## src/rtl/ysyx_25030093_mem_arbiter.sv

```systemverilog
// Two-master (IFU=0, LSU=1) to one-slave memory arbiter with a request timeout.
// Optional YSYX_25030093_ARB_RR_EN selects round-robin; otherwise the LSU wins ties.
module ysyx_25030093_mem_arbiter #(
  parameter int unsigned TIMEOUT_CYCLES = 255
) (
  input  logic        clk,
  input  logic        rst,

  input  logic        ifu_req_valid,
  output logic        ifu_req_ready,
  input  logic [31:0] ifu_addr,
  output logic        ifu_rsp_valid,
  input  logic        ifu_rsp_ready,
  output logic [31:0] ifu_rdata,
  output logic        ifu_rsp_err,

  input  logic        lsu_req_valid,
  output logic        lsu_req_ready,
  input  logic [31:0] lsu_addr,
  input  logic        lsu_wen,
  input  logic [31:0] lsu_wdata,
  input  logic [3:0]  lsu_wmask,
  output logic        lsu_rsp_valid,
  input  logic        lsu_rsp_ready,
  output logic [31:0] lsu_rdata,
  output logic        lsu_rsp_err,

  output logic        mem_req_valid,
  input  logic        mem_req_ready,
  output logic [31:0] mem_addr,
  output logic        mem_wen,
  output logic [31:0] mem_wdata,
  output logic [3:0]  mem_wmask,
  input  logic        mem_rsp_valid,
  output logic        mem_rsp_ready,
  input  logic [31:0] mem_rdata
);

  localparam int unsigned CNT_W = 16;
  localparam logic [CNT_W-1:0] CNT_LAST = 16'(TIMEOUT_CYCLES - 1);
  localparam logic GNT_IFU = 1'b0;
  localparam logic GNT_LSU = 1'b1;

  typedef enum logic [1:0] {IDLE, REQ, WAIT, RESP} state_e;

  state_e           state;
  logic             grant_q;
  logic [CNT_W-1:0] cnt_q;
  logic [31:0]      rdata_q;
  logic             err_q;

  logic gnt_ifu_c;
  logic gnt_lsu_c;
  logic timeout_c;
  logic rsp_done_c;

`ifdef YSYX_25030093_ARB_RR_EN
  logic last_lsu_q;
`endif

  // Grant at most one master per cycle, only while idle and out of reset
  always_comb begin
    gnt_ifu_c = 1'b0;
    gnt_lsu_c = 1'b0;
    if (!rst && state == IDLE) begin
`ifdef YSYX_25030093_ARB_RR_EN
      if (ifu_req_valid && lsu_req_valid) begin
        gnt_lsu_c = ~last_lsu_q;
        gnt_ifu_c = last_lsu_q;
      end else begin
        gnt_ifu_c = ifu_req_valid;
        gnt_lsu_c = lsu_req_valid;
      end
`else
      gnt_lsu_c = lsu_req_valid;
      gnt_ifu_c = ifu_req_valid & ~lsu_req_valid;
`endif
    end
  end

  assign ifu_req_ready = gnt_ifu_c;
  assign lsu_req_ready = gnt_lsu_c;
  assign timeout_c     = (cnt_q == CNT_LAST);
  assign rsp_done_c    = (grant_q == GNT_LSU) ? lsu_rsp_ready : ifu_rsp_ready;

  assign ifu_rdata   = rdata_q;
  assign ifu_rsp_err = err_q;
  assign lsu_rdata   = rdata_q;
  assign lsu_rsp_err = err_q;

  always_ff @(posedge clk or posedge rst) begin
    if (rst) begin
      state         <= IDLE;
      grant_q       <= GNT_IFU;
      cnt_q         <= '0;
      rdata_q       <= '0;
      err_q         <= 1'b0;
      mem_req_valid <= 1'b0;
      mem_rsp_ready <= 1'b0;
      mem_addr      <= '0;
      mem_wen       <= 1'b0;
      mem_wdata     <= '0;
      mem_wmask     <= '0;
      ifu_rsp_valid <= 1'b0;
      lsu_rsp_valid <= 1'b0;
`ifdef YSYX_25030093_ARB_RR_EN
      last_lsu_q    <= 1'b0;
`endif
    end else begin
      case (state)
        IDLE: begin
          if (gnt_lsu_c) begin
            grant_q       <= GNT_LSU;
            mem_addr      <= lsu_addr;
            mem_wen       <= lsu_wen;
            mem_wdata     <= lsu_wdata;
            mem_wmask     <= lsu_wmask;
            cnt_q         <= '0;
            mem_req_valid <= 1'b1;
            state         <= REQ;
`ifdef YSYX_25030093_ARB_RR_EN
            last_lsu_q    <= 1'b1;
`endif
          end else if (gnt_ifu_c) begin
            grant_q       <= GNT_IFU;
            mem_addr      <= ifu_addr;
            mem_wen       <= 1'b0;
            mem_wdata     <= '0;
            mem_wmask     <= '0;
            cnt_q         <= '0;
            mem_req_valid <= 1'b1;
            state         <= REQ;
`ifdef YSYX_25030093_ARB_RR_EN
            last_lsu_q    <= 1'b0;
`endif
          end
        end
        REQ: begin
          if (mem_req_ready) begin
            mem_req_valid <= 1'b0;
            mem_rsp_ready <= 1'b1;
            cnt_q         <= cnt_q + 16'd1;
            state         <= WAIT;
          end else if (timeout_c) begin
            // Slave never accepted: abandon the request and report an error
            mem_req_valid <= 1'b0;
            rdata_q       <= '0;
            err_q         <= 1'b1;
            ifu_rsp_valid <= (grant_q == GNT_IFU);
            lsu_rsp_valid <= (grant_q == GNT_LSU);
            state         <= RESP;
          end else begin
            cnt_q <= cnt_q + 16'd1;
          end
        end
        WAIT: begin
          if (mem_rsp_valid) begin
            mem_rsp_ready <= 1'b0;
            rdata_q       <= mem_rdata;
            err_q         <= 1'b0;
            ifu_rsp_valid <= (grant_q == GNT_IFU);
            lsu_rsp_valid <= (grant_q == GNT_LSU);
            state         <= RESP;
          end else if (timeout_c) begin
            mem_rsp_ready <= 1'b0;
            rdata_q       <= '0;
            err_q         <= 1'b1;
            ifu_rsp_valid <= (grant_q == GNT_IFU);
            lsu_rsp_valid <= (grant_q == GNT_LSU);
            state         <= RESP;
          end else begin
            cnt_q <= cnt_q + 16'd1;
          end
        end
        RESP: begin
          if (rsp_done_c) begin
            ifu_rsp_valid <= 1'b0;
            lsu_rsp_valid <= 1'b0;
            state         <= IDLE;
          end
        end
        default: begin
          state <= IDLE;
        end
      endcase
    end
  end

endmodule

```

## config.mk

```make
export PLATFORM = asap7
export DESIGN_NAME = ysyx_25030093_mem_arbiter
export DESIGN_NICKNAME = d
export VERILOG_FILES = /design/src/rtl/ysyx_25030093_mem_arbiter.sv
export SDC_FILE = /design/constraint.sdc
export NUM_CORES = 1
export LEC_CHECK = 0
export BUFFER_PORTS_ARGS = -buffer_cell BUFx3_ASAP7_75t_R
export CORE_MARGIN = 0.75
export CORE_UTILIZATION = 46
export CORNER = BC
export CTS_CLUSTER_DIAMETER = 8
export DETAILED_ROUTE_END_ITERATION = 8
export PLACE_DENSITY = 0.82
export SYNTH_ARGS = -nofsm -noshare
export SYNTH_HDL_FRONTEND = slang
export SYNTH_SLANG_ARGS = --single-unit
export TNS_END_PERCENT = 20
```

## constraint.sdc

```tcl
# times in ps, capacitances in fF
create_clock -name clk -period 932 [get_ports clk]
set_input_delay 279.6 -clock clk [delete_from_list [all_inputs] [get_ports clk]]
set_output_delay 279.6 -clock clk [all_outputs]
set_load 1 [all_outputs]
```

# Word-level counts from Yosys, hierarchy flattened
# Index checks and enable logic that the tools add are counted.
dict set report word_totals {
  regBits 125
  latchBits 0
  ramBits 0
  rom_bits 0
  memories 0
}
dict set report classes {
  n_addsub 1
  mul 0
  div_mod_pow 0
  n_lt_le_gt_ge 0
  eq_ne 11
  shifts 0
  muxes 50
  bitwise_logic 3
  reduce_logical 15
}
# op count
set ops {}
lappend ops {{2-to-1 mux 32 bit} 7}
lappend ops {{2-to-1 mux 16 bit} 5}
lappend ops {{one-hot mux 32 bit (2 select lines)} 1}
lappend ops {{one-hot mux 16 bit (3 select lines)} 1}
lappend ops {{2-to-1 mux 1 bit} 22}
lappend ops {{adder 16 x 1 -> 16 bit (second input constant)} 1}
lappend ops {{equality test 16 x 8 -> 1 bit (second input constant)} 1}
lappend ops {{2-to-1 mux 2 bit} 6}
lappend ops {{AND reduction 3 bit} 4}
lappend ops {{inequality test 3 bit (second input constant)} 3}
lappend ops {{2-to-1 mux 4 bit} 2}
lappend ops {{inequality test 2 bit (second input constant)} 4}
lappend ops {{one-hot mux 2 bit (4 select lines)} 1}
lappend ops {{one-hot mux 1 bit (2 select lines)} 3}
lappend ops {{one-hot mux 1 bit (3 select lines)} 2}
lappend ops {{AND reduction 2 bit} 3}
lappend ops {{nonzero test 2 bit} 3}
lappend ops {{nonzero test 3 bit} 2}
lappend ops {{equality test 2 bit (second input constant)} 2}
lappend ops {{equality test 2 x 1 -> 1 bit (second input constant)} 1}
lappend ops {{zero test 2 bit} 1}
lappend ops {{NOT 1 bit} 2}
lappend ops {{AND 1 bit} 1}
lappend ops {{logical AND 1 bit} 1}
lappend ops {{zero test 1 bit} 1}

# Depth between registers and ports, before layout
# Gate-level depths: netlist of the first run.
dict set report logic_depth {
  ltp_word 6
  depth_mapped 7
  mapped_depth_nobuf 6
}

# Worst setup path after synthesis of the first run
# Ideal clock, no wire load.
dict set report synth_timing {
  path_type {input -> output}
  start {input rst}
  end {output ifu_req_ready}
  arrival_time_ps 684.8
  t_required_ps 652.4
  slack_ps -32.4
  path_stages 5
  cell_sequence {INVx1 > AND4x1 > BUFx2 > BUFx2 > AND2x2}
}
dict set report synth_via {
  elab_chain_len 3
}
# item line_no
set synth_rtl {}
lappend synth_rtl {{from (decl)} 7} ;# input logic rst,
lappend synth_rtl {{zero test 1 bit (no line)} --}
lappend synth_rtl {{logical AND 1 bit} 65} ;# if (!rst && state == IDLE) begin
lappend synth_rtl {{2-to-1 mux 1 bit} 65}
lappend synth_rtl {{to (decl)} 10} ;# output logic ifu_req_ready,
# No other way between the ends.

# Worst setup path after layout of the first run
dict set report layout_timing {
  start {input lsu_req_valid}
  end {output lsu_req_ready}
}
dict set report layout_via {
  elab_chain_len 1
}
# item line_no
set layout_rtl {}
lappend layout_rtl {{from (decl)} 17} ;# input logic lsu_req_valid,
lappend layout_rtl {{2-to-1 mux 1 bit} 65}
lappend layout_rtl {{to (decl)} 18} ;# output logic lsu_req_ready,
# No other way between the ends.

==> results of run 1 <==
## how the worst min path moves through the flow
stage	to	slack, ps	cells after the start
2_1_floorplan	lsu_rsp_valid	37	1
3_3_place_gp	ifu_rsp_err	38	1
3_5_place_dp	lsu_rsp_valid	38	1
4_1_cts	lsu_rsp_valid	38	1
5_1_grt	lsu_rsp_valid	39	1
6_report	lsu_rsp_valid	39	1
## per-stage QoR
step	total power [uW]	util [%]	area (um2)
2_1_floorplan	778.6	-	97.51
3_5_place_dp	967.4	60.62	120.0
6_report	1184	63.40	125.5
5_1_grt	1225	63.40	125.5
3_3_place_gp	960.4	60.62	120.0
4_1_cts	1188	63.40	125.5
## logic make-up (layout without fill, tap and decap cells)
kind of cell / after synthesis / count (layout) / share of synthesized area [%]
buffers and inverters: 227 / 471 / 13.30
AO/OA/AOI/OAI: 185 / 185 / 22.69
flip-flops: 125 / 125 / 51.46
AND/OR/NAND/NOR: 121 / 121 / 12.15
XOR/XNOR: 2 / 2 / 0.3484
other: 1 / 125 / 0.04751
## power by group through the flow
stage | combinational, uW | clock, uW | sequential, uW
after floorplan | 395 | 0 | 384
after detailed placement | 568 | 0 | 399
after CTS | 570 | 223 | 396
after global placement | 562 | 0 | 399
final | 568 | 221 | 396
after global routing | 594 | 229 | 401
## state kept, by name (all words and copies together), names as in the netlist
signal / cells
lsu_rsp_valid: 1
mem_addr: 32
ifu_rsp_err: 1
ifu_rsp_valid: 1
mem_wmask: 4
mem_rsp_ready: 1
mem_req_valid: 1
grant_q: 1
cnt_q: 16
state: 2
mem_wdata: 32
mem_wen: 1
ifu_rdata: 32
## final cells by class
| cell class | count | area (um2) | share of cell area [%] |
|---|---|---|---|
| sequential | 125 | 47.39 | 37.77 |
| multi-input combinational | 308 | 32.43 | 25.85 |
| timing repair buffer | 284 | 24.84 | 19.80 |
| inverter | 155 | 6.809 | 5.427 |
| tie | 125 | 5.468 | 4.358 |
| clock buffer | 19 | 3.835 | 3.056 |
| tap | 104 | 3.033 | 2.417 |
| clock inverter | 13 | 1.662 | 1.325 |
## cell usage after synthesis (all sizes together)
cell type | n | area (um2)
NAND3 | 2 | 0.3208
BUF | 72 | 5.468
AND2 | 4 | 0.4374
NOR3 | 1 | 0.1604
OR3 | 9 | 0.8456
AOI211 | 1 | 0.1750
AOI21 | 1 | 0.1166
AO21 | 23 | 2.012
INV | 155 | 6.780
OR4 | 8 | 0.8602
TIEHI | 1 | 0.04374
AND3 | 9 | 0.7873
DFFASRHQN | 125 | 47.39
OA211 | 64 | 7.465
AND4 | 5 | 0.5103
NAND2 | 74 | 6.474
OA21 | 42 | 4.287
NOR2 | 3 | 0.2624
AO22 | 37 | 4.855
OR2 | 6 | 0.5249
XOR2 | 2 | 0.3208
OAI21 | 12 | 1.400
AO32 | 5 | 0.5832
## per-layer routing
layer	routed length, um	track usage, %
M6	0	0
M3	970	19.60
M5	162	5.216
M4	251	3.765
M2	684	22.16
M7	0	0
==> results.md, run 1 <==
- Slew margin rel.: between 20% and 30%
- Starting Density: 46.53%
- Crit-path max cell delay: 65 ps
- First-pass GRT wire length: 3.246 mm
- GRT Util Overall: 10.24%
- Via count: 7121
- Net Switching: 390.6 uW
- Later-pin clock latency in the skew report: 62 ps
- MaxCap Viol Count: 0
- H-tree levels: 4
- Most common library cell in the layout ignoring fill and taps: BUFx3
- Clock Tree Buf Depth: 2
- Pint: 793.6 uW
- Worst hold slack: roughly 39 ps
- Critical path required time: 652 ps
- Detailed-route vias per instance: ~6.3
- Maximum fanout along the worst path: 39
- Final slew viol count: 0
- # rows: 52
- End of the worst register-to-register path: cnt_q[9]
- Die area: around 240 um2
- Sequential share of the synthesized area: just over 50%
- #FFs+latches synth: 125
- Share of cells above drive strength 1: 42.95%
- Gate count of the mapped netlist: 661
- CP bufs+invs: 4
- Core outline area: a little under 200 um2
- Synth unique cells: 28
- R2R depth: 6
- # setup viols final: 0
- Post-CTS Setup Bufs: 0
- Chip width: ~16 um
- Vias in the first global route: 6690
- Post-route clock period utilization: 75.57%
- Synth warn: 1
- Die height: 15.65 um
- Crit end category: output port
- Total iterations of the first detailed-routing run: 4
- Status: completed
- Clock slew at reported path FFs: 11 ps
- Post-Syn Area: 92.07 um2
- Fmax: 1.420 GHz
- End of the critical path: lsu_req_ready
- Switching Fraction: 32.98%
- Crit path time final: 704.3 ps
- CTS resizes: 0
- Drt wl/cell: 1.825 um
- CP startpoint kind: input port
- Syn avg cell area: 0.1393 um2
- GRT Residual Overflow: 0
- Crit Path Class: in -> out
- Post-DRT Antenna Nets: 0
- Post-Route WL: ~2.1 mm
- CP max stage cell: INVx1
- CP Cell Sequence: BUFx3, INVx1, OR3x1, INVx1, BUFx3
- Crit path depth: 5
- Slew @ Worst Pin: 239.5 ps
- CTS sink cnt: ~130
- R2r startpoint: state[0]
- Worst vdd ir: about 2.4 mV
- TritonCTS clock tree: done
- RSZ-0062 raised after global routing: no
- DRT iter0 DRCs: 248
- Pwr Density: 9440 nW/um2
- Worst hold path startpoint: lsu_rsp_valid
- Worst Hold Class: reg -> reg
- Port Buf Inserts: 281
- Gpl congestion: 0.5665
- Clock skew: 4.909 ps
- CP arrival: 425 ps
- Clock power share: a little under a fifth
- Nets@finish: 1157
- Total CTS buffers: 17
- Final worst slack: 227.7 ps
- Most frequent cells in the layout: 284 x BUFx3, 154 x INVx1, 125 x DFFASRHQNx1, 125 x TIEHIx1, 74 x NAND2x1
- Comb pwr share: 47.9%
- Hold Fails Final Rpt: 0
- Flop pwr share: between 30% and 40%
- Post-CTS Hold Fix Bufs: 0
- Reg2Reg Setup Slack: 559 ps
- CTS root buffer: BUFx4
- Synth-to-layout area growth: 36.26%
- Fillers: 1019
- Setup_tns: 0 ps
- # IOs: 282
- Crit path max-delay family: buffers and inverters
- Largest net degree at the start of global routing: 81
- Pre-CTS WS: 223.4 ps
- Hpwl dp: 1.554 mm
- P_leak: 0.06197 uW
- DRC: 0
- Dpl cells: 1101
- CP Launch Point: lsu_req_valid
- Post-route insts no fill: 1133
- Antenna cells: 0
No activity file was read; power rests on OpenSTA's default activity.
==> run 2, diff against run 1 <==
==> constraint.sdc (replaced) <==
# times in ps, capacitances in fF
create_clock -name clk -period 580 [get_ports clk]
set_input_delay 174 -clock clk [delete_from_list [all_inputs] [get_ports clk]]
set_output_delay 174 -clock clk [all_outputs]
set_load 1 [all_outputs]
==> results.md, run 2 (synthesized netlist as in run 1, its figures left out) <==
- Largest net degree at the start of global routing: 127
- TritonCTS clock tree: done
- Fmax: 2.378 GHz
- CTS resizes: 0
- GRT Residual Overflow: 0
- Detailed-route vias per instance: 6.356
- Net Switching: between 600 and 700 uW
- RSZ-0062 raised after global routing: no
- Wire length on M3: about 980 um
- Gpl congestion: around 0.6
- Total iterations of the first detailed-routing run: 4
- Chip width: roughly 16 um
- Hpwl dp: 1.565 mm
- Slew margin rel.: between 20% and 30%
- Crit path time final: 420.4 ps
- Die area: 244.8 um2
- Post-DRT Antenna Nets: 0
- Slew @ Worst Pin: 243.6 ps
- MaxCap Viol Count: 0
- Pint: 1257 uW
- Fillers: 1051
- # rows: 52
- Setup_tns: 0 ps
- Via count: 7214
- Post-Route WL: ~2.1 mm
- Flop pwr share: roughly a third
- Status: completed
- Most frequent cells in the layout: 285 x BUFx3, 154 x INVx1, 125 x DFFASRHQNx1, 125 x TIEHIx1, 74 x NAND2x1
- Synth-to-layout area growth: 36.80%
- First-pass GRT wire length: 3.322 mm
- Clock Tree Buf Depth: 2
- Switching Fraction: between 30% and 40%
- Total CTS buffers: 17
- Hold Fails Final Rpt: 0
- Later-pin clock latency in the skew report: 62 ps
- Clock skew: 3.966 ps
- Pwr Density: around 15000 nW/um2
- DRT iter0 DRCs: 208
- CTS sink cnt: 125
- Wire length on M2: between 700 and 800 um
- Die height: 15.65 um
- # setup viols final: 0
- P_leak: 0.06207 uW
- Most common library cell in the layout ignoring fill and taps: BUFx3
- DRC: 0
- Clock power share: 18.3%
- Final worst slack: 159.6 ps
- H-tree levels: 4
- CP arrival: 246 ps
- Post-CTS Hold Fix Bufs: 0
- Worst Hold Class: reg -> reg
- Drt wl/cell: 1.877 um
- Nets@finish: 1159
- Final slew viol count: 0
- Share of cells above drive strength 1: 43.06%
- Top sig layer: M5
- Comb pwr share: about 48%
- Post-CTS Setup Bufs: 0
- Crit end category: output port
- M4 routed WL: roughly 260 um
- Port Buf Inserts: 281
- Critical path required time: 406 ps
- Vias in the first global route: 6801
- Maximum fanout along the worst path: 2
- Pre-CTS WS: 130.6 ps
- CTS root buffer: BUFx4
- Antenna cells: 0
- Starting Density: ~47%
- Reg2Reg Setup Slack: about 210 ps
- GRT Util Overall: 10.57%
- Worst vdd ir: 3.468 mV
- Core outline area: slightly below 200 um2
- Post-route clock period utilization: between 70% and 80%
- CP startpoint kind: input port
- # IOs: 282
- Crit Path Class: in -> out
- Clock slew at reported path FFs: 14 ps
-- run 2: cell types whose count changed in the layout (fill, tap and decap cells not counted) --
cell / delta
BUFx12: -2
BUFx3: +1
BUFx6f: +1
CKINVDCx5p33: +1
CKINVDCx6p67: +1
INVx3: -1
INVx4: -2
INVx5: +3
-- run 2: worst paths after layout --
kind                               start       endpoint  cells past startpoint
min reg2reg                lsu_rsp_valid  lsu_rsp_valid                      1
min                        lsu_rsp_valid  lsu_rsp_valid                      1
min in group asynchronous            rst   mem_addr[27]                      3
max                                  rst  ifu_req_ready                      5
max reg2reg                     state[1]  mem_wdata[21]                      4
max in group asynchronous            rst   ifu_rdata[1]                      3
-- run 2: critical path: stages --
cell	delay, ps
BUFx3	12
INVx3	6
AND4x2	26
AND2x2	16
BUFx3	12
-- run 2: layout make-up --
| type | instances | area [um2] | share of cell area, % |
|---|---|---|---|
| inverters | 155 | 6.809 | 5.406 |
| clock inverters | 15 | 2.391 | 1.898 |
| clock buffers | 17 | 3.368 | 2.674 |
| multi-input cells | 308 | 32.43 | 25.74 |
| tie cells | 125 | 5.468 | 4.341 |
| repair buffers | 286 | 25.08 | 19.91 |
| flip-flops and latches | 125 | 47.39 | 37.62 |
| well taps | 104 | 3.033 | 2.408 |
-- run 2: power by group through the flow --
stage / sequential [uW] / combinational [uW] / clock [uW]
floorplan: 616 / 635 / 0
global placement: 640 / 903 / 0
detailed placement: 642 / 912 / 0
CTS: 636 / 915 / 350
global route: 646 / 956 / 361
finish: 637 / 913 / 347
-- run 2: stage by stage --
stage / utilization, % / power [uW] / area [um2] / instances / hold WS, ps
global route: 63.65 / 1963 / 126.0 / 1135 / 40.04
floorplan: - / 1251 / 97.53 / 785 / 36.87
detailed placement: 60.74 / 1554 / 120.2 / 1103 / 38.70
CTS: 63.65 / 1901 / 126.0 / 1135 / 38.85
finish: 63.65 / 1896 / 126.0 / 1135 / 38.49
global placement: 60.74 / 1543 / 120.2 / 1103 / 38.25
-- run 2: layer usage --
layer  track usage, %  up-vias
M4              3.942      192
M6                  0        0
M1                  -     2699
M5              6.041        0
M3              19.94      581
M7                  0        -
M2              22.59     3742
==> run 3, diff against run 2 <==
--- a/config.mk
+++ b/config.mk
@@ -7,11 +7,11 @@
 export LEC_CHECK = 0
 export BUFFER_PORTS_ARGS = -buffer_cell BUFx3_ASAP7_75t_R
 export CORE_MARGIN = 0.75
-export CORE_UTILIZATION = 46
+export CORE_UTILIZATION = 51
 export CORNER = BC
 export CTS_CLUSTER_DIAMETER = 8
 export DETAILED_ROUTE_END_ITERATION = 8
-export PLACE_DENSITY = 0.82
+export PLACE_DENSITY = 0.86
 export SYNTH_ARGS = -nofsm -noshare
 export SYNTH_HDL_FRONTEND = slang
 export SYNTH_SLANG_ARGS = --single-unit
==> constraint.sdc (replaced) <==
# times in ps, capacitances in fF
create_clock -name clk -period 440 [get_ports clk]
set_input_delay 132 -clock clk [delete_from_list [all_inputs] [get_ports clk]]
set_output_delay 132 -clock clk [all_outputs]
set_load 1 [all_outputs]
==> results.md, run 3 (synthesized netlist as in run 1, its figures left out) <==
- Clock slew at reported path FFs: 11 ps
- Die area: 223.1 um2
- # rows: 49
- Switching Fraction: 32.92%
- First-pass GRT wire length: 3.292 mm
- CP startpoint kind: input port
- CP Cell Sequence: BUFx3, INVx5, AND4x2, AND2x2, BUFx3
- # setup viols final: 0
- Share of cells above drive strength 1: between 40 and 50%
- Critical path required time: 308 ps
- Post-CTS Hold Fix Bufs: 0
- Pint: 1679 uW
- # IOs: 282
- MaxCap Viol Count: 0
- Nets@finish: 1160
- Most common library cell in the layout ignoring fill and taps: BUFx3
- Final worst slack: around 100 ps
- CP arrival: 206 ps
- Flop pwr share: 33.5%
- Post-CTS Setup Bufs: 0
- Crit-path max cell delay: 26 ps
- H-tree levels: 4
- Post-Route WL: 2.019 mm
- Most frequent cells in the layout: 285 x BUFx3, 154 x INVx1, 125 x DFFASRHQNx1, 125 x TIEHIx1, 74 x NAND2x1
- M2 Use GR: 24.76%
- Crit Path Class: in -> out
- Pwr Density: 19950 nW/um2
- CP bufs+invs: 3
- Crit path max-delay family: simple AND/OR/NAND/NOR gates
- Comb pwr share: between 40% and 50%
- Power Total: between 2000 and 3000 uW
- Later-pin clock latency in the skew report: between 60 and 70 ps
- Drt wl/cell: 1.787 um
- Dpl cells: 1098
- Vias in the first global route: 6745
- Clock skew: approximately 3.7 ps
- GRT Util Overall: 11.26%
- Post-route clock period utilization: roughly three quarters
- RSZ-0062 raised after global routing: no
- Crit path top cell by count: BUFx3
- Final slew viol count: 0
- Via count: approximately 7100
- Detailed-route vias per instance: around 6.3
- GRT Residual Overflow: 0
- Die height: between 10 and 15 um
- DRT iter0 DRCs: 226
- Clock power share: 18.6%
- GR Util M3: 21.00%
- Core outline area: 177.2 um2
- Worst vdd ir: approximately 5.1 mV
- Fillers: 935
- Slew @ Worst Pin: 275.4 ps
- Reg2Reg Setup Slack: roughly 160 ps
- Status: completed
- Worst Hold Class: reg -> reg
- Maximum fanout along the worst path: 3
- Chip width: 14.94 um
- Hpwl dp: 1.526 mm
- Crit path time final: 338.1 ps
- Largest net degree at the start of global routing: 126
- Starting Density: 51.97%
- Port Buf Inserts: 281
- Post-DRT Antenna Nets: 0
- Hold Fails Final Rpt: 0
- CP max stage cell: AND4x2
- Slew margin rel.: 13.95%
- Total iterations of the first detailed-routing run: 4
- Crit end category: output port
- Pre-CTS WS: 97.32 ps
- Setup_tns: 0 ps
- DRC: 0
- Fmax: 2.958 GHz
- Clock Tree Buf Depth: 2
- CTS root buffer: BUFx4
- Antenna cells: 0
- Synth-to-layout area growth: 36.29%
- Gpl congestion: 0.5706
- Total CTS buffers: 17
- CTS resizes: 0
- TritonCTS clock tree: done
- Post-route insts no fill: 1130
- P_leak: 0.06253 uW
- Net Switching: 824.0 uW
- Top Usage Layer GRT: M2
- CTS sink cnt: about 130
- M4 usage: 4.651%
==> run 3: cell count changes in the layout (fill, tap and decap cells not counted) <==
cell / change
CKINVDCx6p67: -1
BUFx6f: +1
CKINVDCx5p33: -2
INVx4: +1
BUFx12: +2
==> run 3: path summary, 6_finish.rpt <==
path	end	depth (start not counted)	startpoint
min	ifu_rsp_err	1	ifu_rsp_err
min reg2reg	ifu_rsp_err	1	ifu_rsp_err
max reg2reg	mem_addr[10]	6	state[1]
min in group asynchronous	mem_addr[27]	3	rst
max	ifu_req_ready	5	rst
max in group asynchronous	mem_addr[16]	3	rst
==> run 3: final cells by class <==
type	instances	area, um2	area share [%]
inverter	155	6.838	5.449
timing repair buffer	287	25.22	20.10
tie	125	5.468	4.357
clock buffer	19	3.835	3.056
tap	98	2.858	2.277
sequential	125	47.39	37.76
clock inverter	13	1.458	1.162
multi-input combinational	308	32.43	25.84
==> run 3: worst reg2reg max path: stages (launching register included) <==
cell,delay [ps]
DFFASRHQNx1,72
AND4x2,39
BUFx3,51
NAND2x1,47
OA211x2,31
INVx1,7
OA21x2,16
==> run 3: metrics by stage <==
stage | hold slack (ps) | util (%) | instance area (um2)
floorplan | 36.87 | - | 97.55
global placement | 38.60 | 67.84 | 120.2
detailed placement | 38.64 | 67.84 | 120.2
CTS | 38.80 | 70.83 | 125.5
global route | 40.46 | 70.83 | 125.5
finish | 38.79 | 70.83 | 125.5
==> run 3: routing by layer <==
metal,vias up,wire length (um),share of wire (%)
M2,3692,681,34
M3,552,931,46
M1,2701,-,-
M4,170,254,13
M7,-,0,0
M6,0,0,0
M5,0,152,7.5
==> run 3: power groups by stage <==
stage / Clock [uW] / Sequential (uW) / Combinational (uW)
after floorplan: 0 / 811 / 837
after detailed placement: 0 / 846 / 1200
after CTS: 469 / 838 / 1200
after global routing: 483 / 851 / 1260
final: 466 / 839 / 1200
after global placement: 0 / 844 / 1180
